<file path="src/rtl/fb_write_unit_if.sv">
// Shared pixel types and the fragment-stream / framebuffer-port bundle for fb_write_unit.
package fb_types_pkg;
  typedef struct packed {
    logic [15:0] x;
    logic [15:0] y;
    logic        valid;
  } fragment_t;

  typedef struct packed {
    logic [4:0] r;
    logic [5:0] g;
    logic [4:0] b;
  } rgb565_t;

  typedef logic [7:0] alpha_t;

  typedef enum logic [1:0] {
    ST_IDLE  = 2'd0,
    ST_DRAIN = 2'd1,
    ST_CLEAR = 2'd2
  } clear_state_e;
endpackage

// Handshake: a fragment transfers on a rising clk edge where frag_in_valid and
// frag_in_ready are both high; frag_in_ready never depends on frag_in_valid.
interface fb_write_unit_if #(
  parameter int ADDR_BITS = 19
);
  import fb_types_pkg::*;

  logic                 frag_in_valid;
  logic                 frag_in_ready;
  fragment_t            frag_in;
  rgb565_t              color_in;
  alpha_t               tex_alpha_in;
  logic [ADDR_BITS-1:0] fb_rd_addr;
  logic [15:0]          fb_rd_data;
  logic                 fb_wr_en;
  logic [ADDR_BITS-1:0] fb_wr_addr;
  logic [15:0]          fb_wr_data;

  modport master (
    output frag_in_valid, frag_in, color_in, tex_alpha_in, fb_rd_data,
    input  frag_in_ready, fb_rd_addr, fb_wr_en, fb_wr_addr, fb_wr_data
  );

  modport slave (
    input  frag_in_valid, frag_in, color_in, tex_alpha_in, fb_rd_data,
    output frag_in_ready, fb_rd_addr, fb_wr_en, fb_wr_addr, fb_wr_data
  );
endinterface

</file>
<file path="src/rtl/fb_write_unit.sv">
// Framebuffer write stage: optional source-alpha blend via read-modify-write on a
// read-first BRAM, same-address hazard stalls, and a full-screen colour clear.
module fb_write_unit
  import fb_types_pkg::*;
#(
  parameter int FB_WIDTH  = 640,
  parameter int FB_HEIGHT = 480
) (
  input  logic          clk,
  input  logic          rst_n,
  input  logic          blend_enable,
  input  logic          color_clear,
  input  logic [15:0]   clear_color,
  output logic          color_clearing,
  output logic [31:0]   pixels_written,
  output clear_state_e  dbg_state_o,
  fb_write_unit_if.slave fb
);
  localparam int NPIX      = FB_WIDTH * FB_HEIGHT;
  localparam int ADDR_BITS = $clog2(NPIX);
  localparam logic [ADDR_BITS-1:0] LAST_ADDR = ADDR_BITS'(NPIX - 1);

  clear_state_e         state_q, state_d;
  logic [ADDR_BITS-1:0] clear_addr_q, clear_addr_d;

  logic                 p1_live_q;
  logic [ADDR_BITS-1:0] p1_addr_q;
  rgb565_t              p1_color_q;
  alpha_t               p1_alpha_q;
  logic                 p1_blend_q;

  logic                 wr_en_q, wr_en_d;
  logic                 wr_live_q, wr_live_d;
  logic [ADDR_BITS-1:0] wr_addr_q, wr_addr_d;
  logic [15:0]          wr_data_q, wr_data_d;
  logic [31:0]          count_q;

  logic [31:0]          x_w, y_w, lin_addr_w;
  logic [ADDR_BITS-1:0] in_addr_w;
  logic                 in_bounds_w, hazard_w, ready_w, accept_w;

  assign x_w         = 32'(fb.frag_in.x);
  assign y_w         = 32'(fb.frag_in.y);
  assign lin_addr_w  = y_w * 32'(FB_WIDTH) + x_w;
  assign in_addr_w   = lin_addr_w[ADDR_BITS-1:0];
  assign in_bounds_w = (x_w < 32'(FB_WIDTH)) && (y_w < 32'(FB_HEIGHT));

  // A blended read must not be issued until any in-flight write to the same pixel
  // has committed, otherwise the read-first BRAM hands back stale data.
  assign hazard_w = blend_enable &&
                    ((p1_live_q && (p1_addr_q == in_addr_w)) ||
                     (wr_live_q && (wr_addr_q == in_addr_w)));
  assign ready_w  = rst_n && (state_q == ST_IDLE) && !color_clear && !hazard_w;
  assign accept_w = fb.frag_in_valid && ready_w;

  assign fb.frag_in_ready = ready_w;
  assign fb.fb_rd_addr    = in_addr_w;

  // P1: fragment waiting for its destination pixel to come back from the BRAM.
  always_ff @(posedge clk or negedge rst_n) begin
    if (!rst_n) begin
      p1_live_q  <= 1'b0;
      p1_addr_q  <= '0;
      p1_color_q <= '0;
      p1_alpha_q <= '0;
      p1_blend_q <= 1'b0;
    end else begin
      p1_live_q <= accept_w && fb.frag_in.valid && in_bounds_w;
      if (accept_w) begin
        p1_addr_q  <= in_addr_w;
        p1_color_q <= fb.color_in;
        p1_alpha_q <= fb.tex_alpha_in;
        p1_blend_q <= blend_enable;
      end
    end
  end

  function automatic logic [5:0] mix_ch(input logic [5:0] s, input logic [5:0] d,
                                        input logic [8:0] a);
    logic [15:0] acc;
    acc = 16'(s) * 16'(a) + 16'(d) * (16'd256 - 16'(a));
    return acc[13:8];
  endfunction

  logic [8:0] a_w;
  rgb565_t    dst_w, mix_w, px_w;

  // Folding the top alpha bit in maps 0..255 onto 0..256 so 255 is exactly opaque.
  assign a_w     = {1'b0, p1_alpha_q} + {8'd0, p1_alpha_q[7]};
  assign dst_w   = fb.fb_rd_data;
  assign mix_w.r = 5'(mix_ch({1'b0, p1_color_q.r}, {1'b0, dst_w.r}, a_w));
  assign mix_w.g = mix_ch(p1_color_q.g, dst_w.g, a_w);
  assign mix_w.b = 5'(mix_ch({1'b0, p1_color_q.b}, {1'b0, dst_w.b}, a_w));
  assign px_w    = p1_blend_q ? mix_w : p1_color_q;

  // Write register: clear writes take the port in CLEAR, where P1 is always empty.
  always_comb begin
    wr_en_d   = 1'b0;
    wr_live_d = 1'b0;
    wr_addr_d = wr_addr_q;
    wr_data_d = wr_data_q;
    if (state_q == ST_CLEAR) begin
      wr_en_d   = 1'b1;
      wr_addr_d = clear_addr_q;
      wr_data_d = clear_color;
    end else if (p1_live_q) begin
      wr_en_d   = 1'b1;
      wr_live_d = 1'b1;
      wr_addr_d = p1_addr_q;
      wr_data_d = px_w;
    end
  end

  always_ff @(posedge clk or negedge rst_n) begin
    if (!rst_n) begin
      wr_en_q   <= 1'b0;
      wr_live_q <= 1'b0;
      wr_addr_q <= '0;
      wr_data_q <= '0;
      count_q   <= '0;
    end else begin
      wr_en_q   <= wr_en_d;
      wr_live_q <= wr_live_d;
      wr_addr_q <= wr_addr_d;
      wr_data_q <= wr_data_d;
      count_q   <= count_q + 32'(wr_live_d);
    end
  end

  always_comb begin
    state_d      = state_q;
    clear_addr_d = clear_addr_q;
    case (state_q)
      ST_IDLE: begin
        if (color_clear) state_d = ST_DRAIN;
      end
      ST_DRAIN: begin
        if (!p1_live_q && !wr_live_q) begin
          state_d      = ST_CLEAR;
          clear_addr_d = '0;
        end
      end
      ST_CLEAR: begin
        clear_addr_d = clear_addr_q + ADDR_BITS'(1);
        if (clear_addr_q == LAST_ADDR) state_d = ST_IDLE;
      end
      default: state_d = ST_IDLE;
    endcase
  end

  always_ff @(posedge clk or negedge rst_n) begin
    if (!rst_n) begin
      state_q      <= ST_IDLE;
      clear_addr_q <= '0;
    end else begin
      state_q      <= state_d;
      clear_addr_q <= clear_addr_d;
    end
  end

  assign color_clearing = (state_q != ST_IDLE);
  assign pixels_written = count_q;
  assign dbg_state_o    = state_q;
  assign fb.fb_wr_en    = wr_en_q;
  assign fb.fb_wr_addr  = wr_addr_q;
  assign fb.fb_wr_data  = wr_data_q;
endmodule

</file>
<file path="src/flat_wrapper.sv">
// flat-port wrapper written by rule: the top's interface ports become plain ports
module fb_write_unit_flat import fb_types_pkg::*;
#(
  parameter int FB_WIDTH  = 640,
  parameter int FB_HEIGHT = 480
)
  (clk, rst_n, blend_enable, color_clear, clear_color, color_clearing, pixels_written, dbg_state_o, fb_frag_in_valid, fb_frag_in, fb_color_in, fb_tex_alpha_in, fb_fb_rd_data, fb_frag_in_ready, fb_fb_rd_addr, fb_fb_wr_en, fb_fb_wr_addr, fb_fb_wr_data);
  fb_write_unit_if #(.ADDR_BITS((19))) fb_i ();
  input  logic clk;
  input  logic rst_n;
  input  logic blend_enable;
  input  logic color_clear;
  input  logic [15:0] clear_color;
  output logic color_clearing;
  output logic [31:0] pixels_written;
  output clear_state_e dbg_state_o;
  input wire logic [$bits(fb_i.frag_in_valid)-1:0] fb_frag_in_valid;
  input wire logic [$bits(fb_i.frag_in)-1:0] fb_frag_in;
  input wire logic [$bits(fb_i.color_in)-1:0] fb_color_in;
  input wire logic [$bits(fb_i.tex_alpha_in)-1:0] fb_tex_alpha_in;
  input wire logic [$bits(fb_i.fb_rd_data)-1:0] fb_fb_rd_data;
  output wire logic [$bits(fb_i.frag_in_ready)-1:0] fb_frag_in_ready;
  output wire logic [$bits(fb_i.fb_rd_addr)-1:0] fb_fb_rd_addr;
  output wire logic [$bits(fb_i.fb_wr_en)-1:0] fb_fb_wr_en;
  output wire logic [$bits(fb_i.fb_wr_addr)-1:0] fb_fb_wr_addr;
  output wire logic [$bits(fb_i.fb_wr_data)-1:0] fb_fb_wr_data;
  assign fb_i.frag_in_valid = fb_frag_in_valid;
  assign fb_i.frag_in = fb_frag_in;
  assign fb_i.color_in = fb_color_in;
  assign fb_i.tex_alpha_in = fb_tex_alpha_in;
  assign fb_i.fb_rd_data = fb_fb_rd_data;
  assign fb_frag_in_ready = fb_i.frag_in_ready;
  assign fb_fb_rd_addr = fb_i.fb_rd_addr;
  assign fb_fb_wr_en = fb_i.fb_wr_en;
  assign fb_fb_wr_addr = fb_i.fb_wr_addr;
  assign fb_fb_wr_data = fb_i.fb_wr_data;
  fb_write_unit #(.FB_WIDTH(FB_WIDTH), .FB_HEIGHT(FB_HEIGHT)) u_core (.clk(clk), .rst_n(rst_n), .blend_enable(blend_enable), .color_clear(color_clear), .clear_color(clear_color), .color_clearing(color_clearing), .pixels_written(pixels_written), .dbg_state_o(dbg_state_o), .fb(fb_i));
endmodule
</file>
<file path="config.mk">
export PLATFORM = ihp-sg13g2
export DESIGN_NAME = fb_write_unit_flat
export DESIGN_NICKNAME = d
export VERILOG_FILES = /design/src/rtl/fb_write_unit_if.sv /design/src/rtl/fb_write_unit.sv /design/src/flat_wrapper.sv
export SDC_FILE = /design/constraint.sdc
export NUM_CORES = 1
export LEC_CHECK = 0
export BUFFER_PORTS_ARGS = -buffer_cell sg13g2_buf_4
export CAP_MARGIN = 20
export CELL_PAD_IN_SITES_DETAIL_PLACEMENT = 1
export CELL_PAD_IN_SITES_GLOBAL_PLACEMENT = 1
export CORE_UTILIZATION = 48
export CTS_CLUSTER_SIZE = 5
export DETAILED_ROUTE_END_ITERATION = 16
export HOLD_SLACK_MARGIN = 0.06
export MAX_ROUTING_LAYER = Metal4
export PLACE_DENSITY = 0.8
export SLEW_MARGIN = 40
export SYNTH_ARGS = -nofsm -noshare
export SYNTH_HDL_FRONTEND = slang
export SYNTH_SLANG_ARGS = --single-unit
</file>
<file path="constraint.sdc">
create_clock -name clk -period 4.68 [get_ports clk]
set_input_delay 0.234 -clock clk [delete_from_list [all_inputs] [get_ports clk]]
set_output_delay 0.234 -clock clk [all_outputs]
set_load 0.01 [all_outputs]
</file>
==> flow_summary.toml, run 1 <==
[global_routing]
globalRouteTotalUtil = 0.213
grt_pass1_vias = 26300
overflow = 0
wire_length_of_the_first_global_routing_pass_um = 194000
pin_count_of_the_biggest_net_entering_global_routing = 17
grt_antenna_before_repair = 0

[critical_path]
worst_path_most_repeated_cell = "o21ai_1"
worst_path_dominant_cell_family = "simple AND/OR/NAND/NOR gates"
timing.critical_path.from_type = "flip-flop"
max_fo_critical_path = 8
critical_path_buffer_and_inverter_count = 3
timing_worst_setup_path_type = "reg2reg"
critPathMaxStageDelay_ns = 0.47
arrival_ns = 4.68
critical_path_required_ns = 4.84
worst_path_max_delay_cell = "nand4_1"
critPathCaptureType = "flip-flop"
crit_chain = "buf_1 -> buf_1 -> or2_1 -> buf_1 -> a21oi_1 -> o21ai_1 -> a22oi_1 -> o21ai_1 -> nand4_1 -> nand3_1 -> nor3_1 -> nor4_1 -> nand4_1 -> xnor2_1 -> nor2_1 -> o21ai_1 -> nor2b_2 -> o21ai_1 -> a22oi_1 -> a21oi_1 -> o21ai_1 -> a22oi_1"

[sta]
skew_ns = 0.0269
period_minus_slack_ns = 4.53
report.final.hold_viol_count = 0
max_slew_margin = 0.781
final-setup-viol-count = 0
drv_fanout = 1
hold_ws_ns = 0.134
period_share = 0.967
least_margin_pin_slew_ns = 0.549
achievable-frequency_ghz = 0.221
finalMaxSlewViolations = 0
fin_setup_tns_ns = 0

[floorplanning]
dieHeight_um = 324
core-area_mm2 = 0.0830
initial_core_util = 0.485
die_area_mm2 = 0.105
ioPinCount = 185
fp-row-count = 76
fp.dieW_um = 324
well_tap_count = 0

[yosys]
synthesis.nets = 3630
yosysSeqAreaShare = 0.164
syn_area_mm2 = 0.0402
synthesis.yosys.warnings = 1
post-synth-top-area-fraction = 0.164
synth_top_cells_by_area = "dfrbpq_1 16%, xnor2_1 10%, o21ai_1 7.9%, nand2_1 7.0%, a21oi_1 6.4%"
netlist.top_cell.by_area = "dfrbpq_1"
postSynthAreaPerCell_um2 = 11.4
synth_common_cells = "390 x nand2_1, 352 x o21ai_1, 325 x buf_1"
synthesis_stage_register_bit_count = 135
postSynth.topFlopCell = "dfrbpq_1"
synth_cells = 3536
yosysUniqueCellTypes = 39
synthMostInstantiatedCell = "nand2_1"

[cts]
insertion_delay_ns = 0.32
clkSinkCount = 135
clk_path_buf_depth = 3
tritoncts.num_buffers = 49
cts.reportedPaths.clkPinSlew_ns = 0.02
cts_tree = "done"
cts.htree.levels = 5
cts_root_buffer = "buf_16"

[status]
failed_checks = "max-fanout violations"
run_status = "finished with violations"

[routing]
drt_drc_violations_left = 0
drt-total-wl_um = 129000
wirelength_per_cell_um = 34.7
routed_via_density = 7.28
detail-route-antenna-nets = 0
drt_first_iter_violations = 2388
detailedRoute.firstPassIterationCount = 5
dr_total_vias = 27000

[finish]
seq_area_mm2 = 0.00661
multiInputGateArea_mm2 = 0.0291
antennaDiodeCount = 0
fillerInstances = 6349
post_route_cells_drive_above_1_share = 0.0706
syn_to_final_growth_pct = 10.2
nNetsFinal = 3802
post_route_cell_area_mm2 = 0.0443

[place]
placedInstanceArea_mm2 = 0.0415
dp_hpwl_um = 103000
port_buffers = 184
place_congestion = 0.745

[hold_path]
worst_hold_path_type = "in2reg"

[run]
drv.max_cap_violation_count = 0
## final cells by class
class                      instances  share of cell area
multi-input combinational       2853               0.658
inverter                         108              0.0134
clock inverter                     7            0.000860
clock buffer                      49              0.0501
timing repair buffer             561               0.129
sequential                       135               0.149
## cells in the final DEF (no fill, tap or decap), types with 31 or more instances in the layout
cell / Yosys / layout
nand2b_1: 103 / 103
xnor2_1: 284 / 284
dfrbpq_1: 135 / 135
inv_1: 107 / 114
nor3_1: 102 / 102
nor2b_1: 92 / 91
and2_1: 78 / 78
a221oi_1: 89 / 89
a21o_1: 86 / 86
xor2_1: 113 / 113
or2_1: 49 / 49
dlygate4sd3_1: 0 / 31
buf_1: 325 / 334
nor2_1: 263 / 263
mux2_1: 63 / 63
nor4_1: 43 / 43
a21oi_1: 283 / 283
buf_16: 1 / 49
nand4_1: 69 / 69
nand3_1: 161 / 161
o21ai_1: 352 / 352
a22oi_1: 116 / 116
buf_4: 32 / 184
nand2_1: 390 / 390
## kinds of logic after synthesis
group	Yosys count	synth area share
and+or+nand+nor	1466	0.319
buffers and inverters	548	0.111
xor gates and xnor gates	397	0.143
DFF	135	0.164
muxes	63	0.0284
AOI/OAI and AO/OA	927	0.234
## timing repair
| action | 4_1_cts | 5_1_grt |
|---|---|---|
| resized for setup | 0 | 2 |
| hold buffers | 18 | 13 |
| setup endpoints to repair | 0 | 2 |
| setup buffers | 0 | 2 |
| hold endpoints to repair | 19 | 13 |
## registers in the layout, summed over array words and instances (netlist names)
signal and cells:
u_core.clear_addr_q 19, u_core.dbg_state_o 2, u_core.fb.fb_wr_addr 19, u_core.fb.fb_wr_data 16
u_core.fb.fb_wr_en 1, u_core.p1_addr_q 19, u_core.p1_alpha_q 8, u_core.p1_blend_q 1
u_core.p1_color_q 16, u_core.p1_live_q 1, u_core.pixels_written 32, u_core.wr_live_q 1
## routing by layer
layer	vias up	routed length, um	track usage
Metal1	12600	-	-
Metal2	13000	63800	0.390
Metal3	1507	54700	0.232
Metal4	0	10400	0.0126
Metal5	-	0	-
## stage by stage
step / instances / worst slack (ns) / utilization
3_3_place_gp: 3624 / 0.529 / 0.500
6_report: 3713 / 0.154 / 0.534
5_1_grt: 3713 / -0.101 / 0.534
2_1_floorplan: 3536 / 1.24 / -
4_1_cts: 3698 / 0.310 / 0.531
3_5_place_dp: 3624 / 0.279 / 0.500
## worst paths after layout
check                                           from                   endpoint  slack (ns)  cells after the start
max                             u_core.p1_alpha_q[7]    u_core.fb.fb_wr_data[4]        0.15                     22
min                                  fb_color_in[11]      u_core.p1_color_q[11]        0.13                      2
max reg2reg                     u_core.p1_alpha_q[7]    u_core.fb.fb_wr_data[4]        0.15                     22
min reg2reg                u_core.pixels_written[19]  u_core.pixels_written[19]        0.29                      1
max in group asynchronous                      rst_n   u_core.fb.fb_wr_addr[12]        3.05                      6
min in group asynchronous                      rst_n  u_core.pixels_written[25]        0.50                      2
Power of run 1 is left out: the tool's default activity adds up to more than one toggle a clock period on the data nets, which glitch-free logic cannot reach.
==> run 2, diff against run 1 <==
--- a/config.mk
+++ b/config.mk
@@ -9,12 +9,12 @@
 export CAP_MARGIN = 20
 export CELL_PAD_IN_SITES_DETAIL_PLACEMENT = 1
 export CELL_PAD_IN_SITES_GLOBAL_PLACEMENT = 1
-export CORE_UTILIZATION = 48
+export CORE_UTILIZATION = 44
 export CTS_CLUSTER_SIZE = 5
 export DETAILED_ROUTE_END_ITERATION = 16
 export HOLD_SLACK_MARGIN = 0.06
 export MAX_ROUTING_LAYER = Metal4
-export PLACE_DENSITY = 0.8
+export PLACE_DENSITY = 0.77
 export SLEW_MARGIN = 40
 export SYNTH_ARGS = -nofsm -noshare
 export SYNTH_HDL_FRONTEND = slang
==> constraint.sdc (replaced) <==
create_clock -name clk -period 3.6 [get_ports clk]
set_input_delay 0.18 -clock clk [delete_from_list [all_inputs] [get_ports clk]]
set_output_delay 0.18 -clock clk [all_outputs]
set_load 0.01 [all_outputs]
==> run 2 against run 1 <==
  * The run ends with max-fanout violations, negative setup slack unresolved
  * Setup slack got worse by 0.30 ns
  * Sequential share of layout area is 1.3 points lower
  * Global-route usage shrank 0.63 points
  * Largest cell class unchanged
==> flow_summary.toml, run 2 (same netlist as run 1, synthesis figures left out) <==
[status]
run_status = "finished with violations"
failed_checks = "max-fanout violations, negative setup slack"

[sta]
report.final.hold_viol_count = 0
period_share = 1.04
fin_ws_ns = -0.149
final-setup-viol-count = 10
least_margin_pin_slew_ns = 0.471
achievable-frequency_ghz = 0.267
max_slew_margin = 0.812
grt_setup_unrepaired = "yes"
period_minus_slack_ns = 3.75
finalMaxSlewViolations = 0
skew_ns = 0.0523
drv_fanout = 1
hold_ws_ns = 0.0894

[finish]
antennaDiodeCount = 0
largest_reg_flops = 32
highest_count_cells_in_the_layout_ignoring_fill_and_taps = "599 x buf_1, 380 x nand2_1, 352 x o21ai_1"
syn_to_final_growth_pct = 20.7
fillerInstances = 6947
nNetsFinal = 4235
layout.cells.most_common = "buf_1"
post_route_cells_drive_above_1_share = 0.121
post_route_cell_area_mm2 = 0.0486

[critical_path]
timing_worst_setup_path_type = "reg2reg"
worst_path_dominant_cell_family = "compound AO/OA/AOI/OAI gates"
critPathMaxStageDelay_ns = 0.23
worst_path_max_delay_cell = "a221oi_1"
critical_path_required_ns = 3.79
max_fo_critical_path = 8
critical_path_buffer_and_inverter_count = 8
critPathCaptureType = "flip-flop"
arrival_ns = 3.94
worst_path_most_repeated_cell = "buf_1"
timing.critical_path.from_type = "flip-flop"

[place]
placedInstanceArea_mm2 = 0.0439
place_congestion = 0.693
dp_hpwl_um = 108000
place_worst_setup_slack_ns = -0.220
port_buffers = 184

[floorplanning]
fp-row-count = 79
dieHeight_um = 337
fp.dieW_um = 337
well_tap_count = 0
initial_core_util = 0.446
die_area_mm2 = 0.114
ioPinCount = 185
core-area_mm2 = 0.0902

[routing]
wirelength_per_cell_um = 33.2
dr_total_vias = 28800
drt_drc_violations_left = 0
drt_first_iter_violations = 2489
detailedRoute.firstPassIterationCount = 5
detail-route-antenna-nets = 0
routed_via_density = 6.94
drt-total-wl_um = 137000

[cts]
cts.reportedPaths.clkPinSlew_ns = 0.02
tritoncts.num_buffers = 49
cts.htree.levels = 5
cts_root_buffer = "buf_16"
clk_path_buf_depth = 3
cts_tree = "done"
clkSinkCount = 135
insertion_delay_ns = 0.33

[run]
drv.max_cap_violation_count = 0

[global_routing]
grt_pass1_vias = 27900
overflow = 0
pin_count_of_the_biggest_net_entering_global_routing = 17
grt_antenna_before_repair = 0
wire_length_of_the_first_global_routing_pass_um = 203000
globalRouteTotalUtil = 0.207

[hold_path]
worst_hold_path_type = "in2reg"
-- run 2: cell types whose count changed in the layout (fill, tap and decap cells not counted), sizes merged --
cell         previous run  this run
buf                   579      1003
dlygate4sd3            31        40
-- run 2: stage by stage --
stage	std cells	setup TNS, ns	utilization
finish	4146	-0.865	0.539
global route	4146	-2.47	0.539
CTS	4054	0	0.525
detailed placement	3908	-2.73	0.486
global placement	3908	-0.590	0.486
floorplan	3536	0	-
-- run 2: area by class of cell --
class | count | area [um2] | share of cell area
clock buffer | 49 | 2220 | 0.0458
clock inverter | 7 | 38.1 | 0.000785
inverter | 108 | 601 | 0.0124
multi-input combinational | 2853 | 29500 | 0.608
sequential | 135 | 6630 | 0.136
timing repair buffer | 994 | 9570 | 0.197
-- run 2: path summary, 6_finish.rpt --
path	to	cells after the start	slack, ns	startpoint
worst max-delay path	u_core.fb.fb_wr_data[3]	27	-0.15	u_core.p1_alpha_q[1]
worst min register to register	u_core.pixels_written[31]	1	0.28	u_core.pixels_written[31]
worst min-delay path	u_core.p1_color_q[14]	2	0.09	fb_color_in[14]
worst max register to register	u_core.fb.fb_wr_data[3]	27	-0.15	u_core.p1_alpha_q[1]
min in group asynchronous	u_core.fb.fb_wr_addr[7]	2	0.48	rst_n
max in group asynchronous	u_core.clear_addr_q[1]	7	1.95	rst_n
-- run 2: routing by layer --
metal / wire length (um) / global-route usage
Metal5: 0 / -
Metal4: 12000 / 0.0159
Metal3: 56300 / 0.224
Metal2: 69200 / 0.376
-- run 2: worst register-to-register path: stages, from the launching register on --
cell	delay, ns
dfrbpq_2	0.22
buf_4	0.12
buf_1	0.10
nor2b_1	0.17
nand3_1	0.16
or2_1	0.15
a221oi_1	0.22
xnor2_1	0.14
buf_2	0.12
nand2b_1	0.15
buf_1	0.13
and3_1	0.10
o21ai_1	0.16
a21o_1	0.16
a21oi_1	0.09
xnor2_1	0.11
buf_2	0.10
xor2_1	0.10
a21o_1	0.12
a221oi_1	0.23
buf_2	0.16
buf_1	0.08
buf_1	0.07
o21ai_1	0.09
a21oi_1	0.10
o21ai_1	0.09
xnor2_1	0.11
a22oi_1	0.09
-- run 2: repair_timing --
item                                    CTS  global route
setup buffers                            58            85
pin swaps                                53           115
gates cloned                              0             0
resized for setup                        51           114
endpoints found under the setup margin   15            28
endpoints found under the hold margin    31             8
hold buffers                             32             8
Power of run 2 is left out for the same reason.
